[src/rtl/spi_loop_pkg.sv]
// spi_loop_pkg: shared types for the SPI loopback self-test controller.
// Holds the burst FSM state encoding and the bit positions of the SPI
// mode word {cpol, cpha} passed between the controller and the word engine.
package spi_loop_pkg;

    typedef enum logic [2:0] {
        IDLE,
        SETUP,
        SHIFT,
        GAP,
        FIN
    } state_t;

    // Mode word layout: mode[MODE_CPOL_BIT] = cpol, mode[MODE_CPHA_BIT] = cpha.
    localparam int MODE_CPHA_BIT = 0;
    localparam int MODE_CPOL_BIT = 1;

endpackage

[src/rtl/spi_word_engine.sv]
// spi_word_engine: moves one DATA_W-bit word, MSB first, over SPI.
// Owns the half-period timer, SCLK generation, the MOSI shifter, the MISO
// sampler and the 2-flop MISO synchroniser. The controller loads a word on
// SETUP entry (load_i), starts the 2*DATA_W edges at the end of SETUP (go_i)
// and is told via word_done_o when the last SHIFT half-period has elapsed.
module spi_word_engine
    import spi_loop_pkg::*;
#(
    parameter int DATA_W = 8,
    parameter int DIV_W  = 16
) (
    input  logic              clk,
    input  logic              rst,
    input  logic              en_i,
    input  logic [DIV_W-1:0]  half_i,
    input  logic [1:0]        mode_i,
    input  logic              load_i,
    input  logic [DATA_W-1:0] tx_word_i,
    input  logic              go_i,
    input  logic              miso_i,
    output logic              tick_o,
    output logic              word_done_o,
    output logic [DATA_W-1:0] rx_word_o,
    output logic              sclk_o,
    output logic              mosi_o
);

    localparam int EDGES = 2 * DATA_W;
    localparam int EW    = $clog2(EDGES + 1);

    logic [DIV_W-1:0]  cnt_q;
    logic [EW-1:0]     edge_q;
    logic              active_q;
    logic [DATA_W-1:0] tx_q;
    logic [DATA_W-1:0] rx_q;
    logic              sclk_q;
    logic              mosi_q;
    logic              miso_s1_q;
    logic              miso_s2_q;

    logic              last_edge;
    logic              edge_ev;
    logic              sample_ev;
    logic [EW-1:0]     edge_d;

    // Edge bookkeeping: which clock edge is an SCLK edge, and what it does.
    // NOTE: every signal gets a value on every pass through always_comb, so no latch is inferred.
    always_comb begin
        tick_o      = en_i && (cnt_q == half_i - DIV_W'(1));
        last_edge   = active_q && (edge_q == EW'(EDGES));
        word_done_o = last_edge && tick_o;
        edge_ev     = go_i || (active_q && tick_o && !last_edge);
        edge_d      = go_i ? EW'(1) : edge_q + EW'(1);
        // Odd edges are leading edges; cpha=0 samples on them, cpha=1 shifts on them.
        sample_ev   = edge_ev && (edge_d[0] != mode_i[MODE_CPHA_BIT]);
    end

    // Half-period timer: free-runs while a burst is active, wraps every H cycles.
    // NOTE: sequential state uses non-blocking assignments so every flop sees pre-edge values.
    always_ff @(posedge clk or posedge rst) begin
        if (rst) begin
            cnt_q <= '0;
        end else if (!en_i || tick_o) begin
            cnt_q <= '0;
        end else begin
            cnt_q <= cnt_q + DIV_W'(1);
        end
    end

    // Two-flop synchroniser for the asynchronous MISO input.
    always_ff @(posedge clk or posedge rst) begin
        if (rst) begin
            miso_s1_q <= 1'b0;
            miso_s2_q <= 1'b0;
        end else begin
            miso_s1_q <= miso_i;
            miso_s2_q <= miso_s1_q;
        end
    end

    // Word shifter: load on SETUP entry, then toggle SCLK and shift/sample per edge.
    always_ff @(posedge clk or posedge rst) begin
        if (rst) begin
            active_q <= 1'b0;
            edge_q   <= '0;
            tx_q     <= '0;
            rx_q     <= '0;
            sclk_q   <= 1'b0;
            mosi_q   <= 1'b0;
        end else if (load_i) begin
            active_q <= 1'b0;
            edge_q   <= '0;
            sclk_q   <= mode_i[MODE_CPOL_BIT];
            if (!mode_i[MODE_CPHA_BIT]) begin
                // cpha=0 presents the MSB before the first edge.
                mosi_q <= tx_word_i[DATA_W-1];
                tx_q   <= tx_word_i << 1;
            end else begin
                tx_q   <= tx_word_i;
            end
        end else begin
            if (go_i) begin
                active_q <= 1'b1;
            end else if (word_done_o) begin
                active_q <= 1'b0;
            end
            if (edge_ev) begin
                edge_q <= edge_d;
                sclk_q <= ~sclk_q;
            end
            if (sample_ev) begin
                rx_q <= {rx_q[DATA_W-2:0], miso_s2_q};
            end
            if (edge_ev && !sample_ev) begin
                mosi_q <= tx_q[DATA_W-1];
                tx_q   <= tx_q << 1;
            end
        end
    end

    assign rx_word_o = rx_q;
    assign sclk_o    = sclk_q;
    assign mosi_o    = mosi_q;

endmodule

[src/rtl/spi_loop_tester.sv]
// spi_loop_tester: SPI loopback self-test controller.
// Sends burst_len words (seed, seed+1, ...) over SPI in any CPOL/CPHA mode,
// compares each word returned on MISO with the word sent, and reports
// transfer/error counts and a pass flag. Optional build macro:
//   SPI_LOOP_STOP_ON_ERR_EN - end the burst after the first mismatching word.
module spi_loop_tester
    import spi_loop_pkg::*;
#(
    parameter int  DATA_W = 8,
    parameter int  NUM_CS = 2,
    parameter int  DIV_W  = 16,
    parameter int  CNT_W  = 16,
    localparam int SEL_W  = (NUM_CS > 1) ? $clog2(NUM_CS) : 1
) (
    input  logic              clk,
    input  logic              rst,
    input  logic              start,
    input  logic [DIV_W-1:0]  baud_div,
    input  logic              cpol,
    input  logic              cpha,
    input  logic [SEL_W-1:0]  cs_sel,
    input  logic [CNT_W-1:0]  burst_len,
    input  logic [DATA_W-1:0] seed,
    output logic              sclk,
    output logic              mosi,
    input  logic              miso,
    output logic [NUM_CS-1:0] cs_n,
    output logic              busy,
    output logic              done,
    output logic              pass,
    output logic [CNT_W-1:0]  xfer_count,
    output logic [CNT_W-1:0]  err_count,
    output logic [DATA_W-1:0] last_rx
);

    state_t            state_q;
    logic [DIV_W-1:0]  half_q;
    logic [1:0]        mode_q;
    logic [SEL_W-1:0]  sel_q;
    logic [CNT_W-1:0]  len_q;
    logic [DATA_W-1:0] word_q;
    logic [NUM_CS-1:0] cs_n_q;
    logic              busy_q;
    logic              done_q;
    logic              pass_q;
    logic [CNT_W-1:0]  xfer_q;
    logic [CNT_W-1:0]  err_q;
    logic [DATA_W-1:0] last_rx_q;
`ifdef SPI_LOOP_STOP_ON_ERR_EN
    logic              stop_q;
`endif

    logic              tick;
    logic              word_done;
    logic [DATA_W-1:0] rx_word;
    logic              accept;
    logic              burst_over;
    logic              enter_setup;
    logic              go;
    logic              mismatch;
    logic [DATA_W-1:0] next_word;
    logic [1:0]        eng_mode;

    // Active-low select pattern; an out-of-range select asserts nothing.
    function automatic logic [NUM_CS-1:0] cs_mask(input logic [SEL_W-1:0] sel);
        logic [NUM_CS-1:0] m;
        m = '1;
        for (int i = 0; i < NUM_CS; i++) begin
            if (int'(sel) == i) begin
                m[i] = 1'b0;
            end
        end
        return m;
    endfunction

    // Engine handshake and word bookkeeping; IDLE uses live inputs, later states the latched copy.
    always_comb begin
        accept      = (state_q == IDLE) && start;
`ifdef SPI_LOOP_STOP_ON_ERR_EN
        burst_over  = (xfer_q == len_q) || stop_q;
`else
        burst_over  = (xfer_q == len_q);
`endif
        enter_setup = (accept && (burst_len != '0)) ||
                      ((state_q == GAP) && tick && !burst_over);
        go          = (state_q == SETUP) && tick;
        next_word   = (state_q == IDLE) ? seed : word_q + DATA_W'(1);
        eng_mode    = (state_q == IDLE) ? {cpol, cpha} : mode_q;
        mismatch    = (rx_word != word_q);
    end

    spi_word_engine #(
        .DATA_W (DATA_W),
        .DIV_W  (DIV_W)
    ) u_engine (
        .clk         (clk),
        .rst         (rst),
        .en_i        (busy_q),
        .half_i      (half_q),
        .mode_i      (eng_mode),
        .load_i      (enter_setup),
        .tx_word_i   (next_word),
        .go_i        (go),
        .miso_i      (miso),
        .tick_o      (tick),
        .word_done_o (word_done),
        .rx_word_o   (rx_word),
        .sclk_o      (sclk),
        .mosi_o      (mosi)
    );

    // Burst FSM with registered status outputs and statistics.
    always_ff @(posedge clk or posedge rst) begin
        if (rst) begin
            state_q   <= IDLE;
            half_q    <= DIV_W'(1);
            mode_q    <= '0;
            sel_q     <= '0;
            len_q     <= '0;
            word_q    <= '0;
            cs_n_q    <= '1;
            busy_q    <= 1'b0;
            done_q    <= 1'b0;
            pass_q    <= 1'b0;
            xfer_q    <= '0;
            err_q     <= '0;
            last_rx_q <= '0;
`ifdef SPI_LOOP_STOP_ON_ERR_EN
            stop_q    <= 1'b0;
`endif
        end else begin
            done_q <= 1'b0;
            case (state_q)
                IDLE: begin
                    if (start) begin
                        half_q <= (baud_div == '0) ? DIV_W'(1) : baud_div;
                        mode_q <= {cpol, cpha};
                        sel_q  <= cs_sel;
                        len_q  <= burst_len;
                        word_q <= seed;
                        xfer_q <= '0;
                        err_q  <= '0;
                        pass_q <= 1'b0;
`ifdef SPI_LOOP_STOP_ON_ERR_EN
                        stop_q <= 1'b0;
`endif
                        if (burst_len == '0) begin
                            state_q <= FIN;
                            done_q  <= 1'b1;
                            pass_q  <= 1'b1;
                        end else begin
                            state_q <= SETUP;
                            busy_q  <= 1'b1;
                            cs_n_q  <= cs_mask(cs_sel);
                        end
                    end
                end
                SETUP: begin
                    if (tick) begin
                        state_q <= SHIFT;
                    end
                end
                SHIFT: begin
                    if (word_done) begin
                        state_q   <= GAP;
                        cs_n_q    <= '1;
                        last_rx_q <= rx_word;
                        xfer_q    <= xfer_q + CNT_W'(1);
                        if (mismatch) begin
                            if (err_q != '1) begin
                                err_q <= err_q + CNT_W'(1);
                            end
`ifdef SPI_LOOP_STOP_ON_ERR_EN
                            stop_q <= 1'b1;
`endif
                        end
                    end
                end
                GAP: begin
                    if (tick) begin
                        if (burst_over) begin
                            state_q <= FIN;
                            busy_q  <= 1'b0;
                            done_q  <= 1'b1;
                            pass_q  <= (err_q == '0);
                        end else begin
                            state_q <= SETUP;
                            cs_n_q  <= cs_mask(sel_q);
                            word_q  <= next_word;
                        end
                    end
                end
                FIN: begin
                    state_q <= IDLE;
                end
                default: begin
                    state_q <= IDLE;
                end
            endcase
        end
    end

    assign cs_n       = cs_n_q;
    assign busy       = busy_q;
    assign done       = done_q;
    assign pass       = pass_q;
    assign xfer_count = xfer_q;
    assign err_count  = err_q;
    assign last_rx    = last_rx_q;

endmodule

[config.mk]
export PLATFORM = ihp-sg13g2
export DESIGN_NAME = spi_loop_tester
export DESIGN_NICKNAME = d
export VERILOG_FILES = /design/src/rtl/spi_loop_pkg.sv /design/src/rtl/spi_word_engine.sv /design/src/rtl/spi_loop_tester.sv
export SDC_FILE = /design/constraint.sdc
export NUM_CORES = 1
export LEC_CHECK = 0
export BUFFER_PORTS_ARGS = -buffer_cell sg13g2_buf_2
export CORE_MARGIN = 22
export CORE_UTILIZATION = 60
export DETAILED_ROUTE_END_ITERATION = 6
export PLACE_DENSITY = 0.83
export RECOVER_POWER = 25
export SETUP_SLACK_MARGIN = 0.4
export SLEW_MARGIN = 20
export SYNTH_ARGS = -nofsm -noshare
export SYNTH_HDL_FRONTEND = slang
export SYNTH_SLANG_ARGS = --single-unit
[constraint.sdc]
create_clock -name clk -period 6.07 [get_ports clk]
set_input_delay 0.607 -clock clk [delete_from_list [all_inputs] [get_ports clk]]
set_output_delay 0.607 -clock clk [all_outputs]
set_load 0.02 [all_outputs]
==> run summary, run 1 <==
Diodes inserted: 0
final setup violation count: 0
CP arrival: 2.58 ns
depth of the worst hold-timing path: 0
CP Data Required Time: 6.29 ns
# IOs: 94
Total GRT Usage: 9.645%
worst slew pin tran: 0.4942 ns
top post-synthesis cells by area: dfrbpq_1, mux2_1, xor2_1, o21ai_1, nand3_1
area delta synth->final: 14.45%
register area share after synthesis: 45.84%
syn nets: 913
Die Area: 39170 um^2
FP Rows: 40
WHS Endpoint: u_engine.miso_s2_q
Worst R2R End: err_count[4]
Post-Syn Area per Cell: 16.41 um^2
Synth top area share: 45.84%
n_taps: 0
failing checks: fanout limit
Post-Syn Area: 14210 um^2
crit path time final: 2.354 ns
1st-pass router iterations: 5
Final Hold Violating Endpoints: 0
Vias/cell: 6.640
Core Footprint: 23220 um^2
PortBufs: 93
Worst R2R Setup Slack: 3.72 ns
fmax: 0.4248 GHz
clk sinks: 133
TNS Setup: 0 ns
dpl hpwl: 20400 um
mux contribution to synthesized area: 7.532%
reg2reg start: half_q[0]
CP Max Fanout: 8
PnR worst setup slack: 3.716 ns
Hold Buf Count CTS: 0
initial antenna violation count: 0
antenna-violating nets left: 0
Post-Syn Instances: 866
wire length per cell: 28.02 um
final non-filler cell total: 998
TritonCTS clock tree: built
Root Driver: buf_8
Tcrit/Tclk final: 38.78%
Worst Reg-to-Reg Cells: 10
Netlist cell types: 36
#FFs+latches synth: 133
hold_sp: u_engine.miso_s1_q
most frequent cells in the layout: dfrbpq_1, buf_2, nand2_1, o21ai_1, buf_1
Die Y: 197.9 um
fraction of the mapped netlist area in simple logic gates: 23.32%
Die W: 197.9 um
post-synthesis compound-gate area fraction: 9.893%
share of layout cells above drive strength 1: 16.03%
cell-by-cell trace of the critical path: nand2b_1 -> or4_1 -> nor4_2 -> a21oi_2 -> a221oi_1 -> nand4_1 -> buf_1 -> buf_1 -> a21o_1 -> o21ai_1
crit-path max cell delay: 0.43 ns
WP depth: 10
CP top delay family: simple AND/OR/NAND/NOR gates
DRT iter0 DRCs: 460
Worst-path clk slew: 0.03 ns
combinational family with the most area after synthesis: simple AND/OR/NAND/NOR gates
critical path's slowest cell: nand4_1
total global routing overflow: 0
status: finished with violations
Synth Warn #: 1
htree depth: 5
GPL Wtd Cong: 0.5227
placed instance count: 944
Vias: 6627
clock latency on the worst-skew pair: 0.37 ns
fin nets: 1042
largest net degree at the start of global routing: 17
Hold WC Path Type: reg2reg
Critical Setup Path Class: reg2reg
post-synth top area cell: dfrbpq_1
number of global-route vias before repair: 6634
RSZ-0062 raised after global routing: false
CP most frequent cell: buf_1
most common flop cell mapped by yosys: dfrbpq_1
total of max-cap violations: 0
Clock Skews: 0.006245 ns
Initial Util: 61.20%
pwr dens: 164.9 nW/um^2
max_slew headroom: 80.29%
CP Launch Type: flip-flop
commonest non-fill, non-tap cell in the layout: dfrbpq_1
Max VDD drop: 2.343 mV
Place WS: 3.765 ns
total CTS buffers: 49
worst setup path start: half_q[0]
PostCTS Resize Cnt: 0
Leak Pwr: 550.6 nW
Power Total: 2.683 mW
DRC violations left: 0
post-synthesis xor/xnor area fraction: 6.332%
fill count: 1057
Slew Viols, Final: 0
DRT Wirelength: 27960 um
first-pass GRT wire length: 44040 um
CTS max path bufs: 3
crit path capture type: flip-flop
max-fanout violation count: 1
CP Buf/Inv Count: 2
post-CTS setup buffers: 0
[worst max path at each step]
stage and to:
2_1_floorplan busy, 3_3_place_gp u_engine.rx_word_o[6], 3_5_place_dp err_count[4], 4_1_cts err_count[4], 5_1_grt err_count[8], 6_report err_count[4]
[flip-flops by register name (all words and copies together), names as in the netlist, 5 cells and up]
name,count
u_engine.cnt_q,16
last_rx,8
err_count,16
len_q,16
u_engine.tx_q,8
u_engine.edge_q,5
half_q,16
word_q,8
u_engine.rx_word_o,8
xfer_count,16
[power breakdown]
group          switching (mW)  total (mW)  internal, mW
logic                   0.126       0.240         0.113
registers              0.0593        1.33          1.27
clock network           0.327        1.11         0.782
[kinds of logic (layout without fill, tap and decap cells)]
| group | after synthesis | in the layout |
|---|---|---|
| simple gates | 354 | 354 |
| compound gates | 136 | 136 |
| flops | 133 | 133 |
| buf+inv | 122 | 254 |
| xor+xnor | 62 | 62 |
| mux | 59 | 59 |
[Yosys cell counts, types with 4 or more instances]
cell type  number
nand2b_1       12
nor3_2          6
xnor2_1        20
or2_1          14
buf_8           5
nor4_1         23
inv_1          47
nand2_1        64
buf_2          16
nand2_2         4
buf_1          41
dfrbpq_1      133
or3_1          11
nand3b_1        6
nand3_1        57
and2_1         19
buf_4          13
nor2b_1        12
a221oi_1       18
nand4_1        25
a21oi_1        36
o21ai_1        60
nor2_1         55
a22oi_1         4
a21o_1         17
mux2_1         59
nor3_1         21
xor2_1         42
and3_1          8
and4_1          8
[routing by layer]
| layer | global-route usage [%] | routed length, um |
|---|---|---|
| Metal5 | 0 | 36 |
| Metal4 | 0.02274 | 1026 |
| Metal3 | 14.39 | 11630 |
| Metal2 | 25.44 | 15260 |
[metrics by stage]
step           cell area [um^2]  utilization [%]  hold slack, ns
4_1_cts                   16270            70.07          0.1869
5_1_grt                   16270            70.04          0.1929
2_1_floorplan             14210                -          0.1836
6_report                  16270            70.04          0.1867
3_3_place_gp              14740            63.48          0.1843
3_5_place_dp              14740            63.48          0.1842
[cell type report]
cell class | count | area (um^2) | share of cell area (%)
repair buffers | 153 | 1279 | 7.864
clock inverters | 5 | 27.22 | 0.1673
multi-input cells | 611 | 6684 | 41.09
inverters | 47 | 255.8 | 1.573
flip-flops and latches | 133 | 6516 | 40.06
clock buffers | 49 | 1504 | 9.247
Power figures use the tool's default switching activity.
==> inputs of run 2 (changes only) <==
--- a/config.mk
+++ b/config.mk
@@ -7,9 +7,9 @@
 export LEC_CHECK = 0
 export BUFFER_PORTS_ARGS = -buffer_cell sg13g2_buf_2
 export CORE_MARGIN = 22
-export CORE_UTILIZATION = 60
+export CORE_UTILIZATION = 54
 export DETAILED_ROUTE_END_ITERATION = 6
-export PLACE_DENSITY = 0.83
+export PLACE_DENSITY = 0.79
 export RECOVER_POWER = 25
 export SETUP_SLACK_MARGIN = 0.4
 export SLEW_MARGIN = 20
==> constraint.sdc (replaced) <==
create_clock -name clk -period 2 [get_ports clk]
set_input_delay 0.2 -clock clk [delete_from_list [all_inputs] [get_ports clk]]
set_output_delay 0.2 -clock clk [all_outputs]
set_load 0.02 [all_outputs]
==> run 2 against run 1 <==
  * Combinational power grew to 3.4 times the previous value
  * Design area up 8.1%
  * Highest routed layer unchanged
  * Sequential share of layout area fell by 2.9 points
  * The flow still finishes with violations (fanout limit)
  * Maximum frequency is 23% higher
==> run summary, run 2 (synthesis gave the netlist of run 1 again) <==
status: finished with violations
failing checks: fanout limit
max_slew headroom: 87.95% (+7.7 points)
Diodes inserted: 0 (unchanged)
number of global-route vias before repair: 7063 (+6.5%)
area delta synth->final: 23.67%
crit path time final: 1.913 ns (-0.4404 ns)
htree depth: 5 (unchanged)
fin nets: 1138 (+9.2%)
CP Data Required Time: 2.25 ns (-4.04 ns)
Power Total: 8.230 mW (+210%)
Critical Setup Path Class: reg2reg
total of max-cap violations: 0 (unchanged)
fmax: 0.5226 GHz (+23%)
share of layout cells above drive strength 1: 20.84% (+4.8 points)
wl on Metal2: 16580 um (+8.6%)
antenna-violating nets left: 0 (unchanged)
Vias: 7333 (+11%)
hold_ws: 0.02978 ns (-0.1569 ns)
largest net degree at the start of global routing: 17 (unchanged)
Tcrit/Tclk final: 95.67% (+57 points)
Root Driver: buf_8
pwr dens: 468.3 nW/um^2 (+180%)
GPL Wtd Cong: 0.5408 (+3.5%)
total global routing overflow: 0 (unchanged)
TritonCTS clock tree: built
Hold WC Path Type: in2reg
final instance area: 17580 um^2 (+8.1%)
placed cell areas: 15000 um^2 (+1.7%)
DRT iter0 DRCs: 530 (+15%)
Vias/cell: 6.703 (+0.94%)
Core Footprint: 25680 um^2 (+11%)
Slew Viols, Final: 0 (unchanged)
Place WS: 0.05099 ns (-3.714 ns)
dpl hpwl: 21580 um (+5.8%)
first-pass GRT wire length: 46520 um (+5.6%)
crit path capture type: flip-flop
final setup violation count: 0 (unchanged)
Die Y: 206.2 um (+4.2%)
Worst-path clk slew: 0.02 ns (about the same)
Clock Skews: 0.01513 ns (+0.008881 ns)
CP Launch Type: flip-flop
1st-pass router iterations: 4 (-1)
CP arrival: 2.17 ns (-0.41 ns)
Total GRT Usage: 9.389% (-0.26 points)
FP Rows: 42 (+5.0%)
DR WL Metal4: 2035 um (+98%)
RSZ-0062 raised after global routing: true
clk sinks: 133 (unchanged)
final non-filler cell total: 1094 (+9.6%)
PortBufs: 93 (unchanged)
total CTS buffers: 49 (unchanged)
Die Area: 42530 um^2 (+8.6%)
DRT Wirelength: 31150 um (+11%)
commonest non-fill, non-tap cell in the layout: dfrbpq_1
initial antenna violation count: 0 (unchanged)
Initial Util: 55.34% (-5.9 points)
clock latency on the worst-skew pair: 0.38 ns (about the same)
worst slew pin tran: 0.3020 ns (-0.1922 ns)
PnR worst setup slack: 0.08657 ns (-3.630 ns)
most frequent cells in the layout: dfrbpq_1, buf_2, buf_1, nand2_1, o21ai_1
DRC violations left: 0 (unchanged)
# IOs: 94 (unchanged)
TNS Setup: 0 ns (unchanged)
wire length per cell: 28.47 um (+1.6%)
placed instance count: 975 (+3.3%)
final core occ: 68.44% (-1.6 points)
max-fanout violation count: 1 (unchanged)
Final Hold Violating Endpoints: 0 (unchanged)
Leak Pwr: 651.1 nW (+18%)
Max VDD drop: 5.231 mV (+120%)
CP Max Fanout: 8 (unchanged)
n_taps: 0 (unchanged)
WL Metal3: 12510 um (+7.6%)
Die W: 206.2 um (+4.2%)
CTS max path bufs: 3 (unchanged)
## run 2: cell types whose count changed in the layout (fill, tap and decap cells not counted), sizes merged
cell	before	now
buf	202	285
dlygate4sd3	0	13
## run 2: final timing paths
check                              startpoint            endpoint  slack (ns)  cells after the start
max                                 half_q[1]       xfer_count[4]        0.09                     12
min                             burst_len[13]           len_q[13]        0.03                      2
max reg2reg                         half_q[1]       xfer_count[4]        0.09                     12
min reg2reg                u_engine.miso_s1_q  u_engine.miso_s2_q        0.20                      0
max in group asynchronous                 rst   u_engine.cnt_q[1]        1.10                      5
min in group asynchronous                 rst           len_q[12]        0.18                      2
## run 2: cell type report
type / count / area (um^2)
fillers: 1143 / 8105
clock inverters: 5 / 27.22
repair buffers: 249 / 2462
flip-flops and latches: 133 / 6526
inverters: 47 / 255.8
clock buffers: 49 / 1504
multi-input cells: 611 / 6800
## run 2: power by group
group / internal, mW / total (mW) / switching [mW]
Clock: 2.37 / 3.36 / 0.985
Sequential: 3.87 / 4.05 / 0.176
Combinational: 0.387 / 0.822 / 0.435
## run 2: critical path: stages, from the launching register on
cell and delay, ns:
dfrbpq_2 0.18, nand2b_1 0.12, or4_1 0.27, buf_2 0.12, buf_1 0.07, nor4_1 0.20
a21oi_1 0.13, and3_1 0.13, nand4_1 0.07, buf_4 0.14, buf_8 0.09, mux2_1 0.16
a21o_1 0.12
## run 2: repair_timing
action	CTS	global route
endpoints found under the hold margin	6	7
pin swaps	34	39
cloned	0	0
setup buffers	32	20
resized for setup	58	20
hold buffers	6	7
setup endpoints to repair	94	97
## run 2: layer usage
layer / share of wire [%] / GRT usage [%] / vias up
Metal5: 0.051 / 0 / -
Metal3: 40 / 13.65 / 325
Metal4: 6.5 / 0.3350 / 8
Metal2: 53 / 24.90 / 3437
Metal1: - / - / 3563
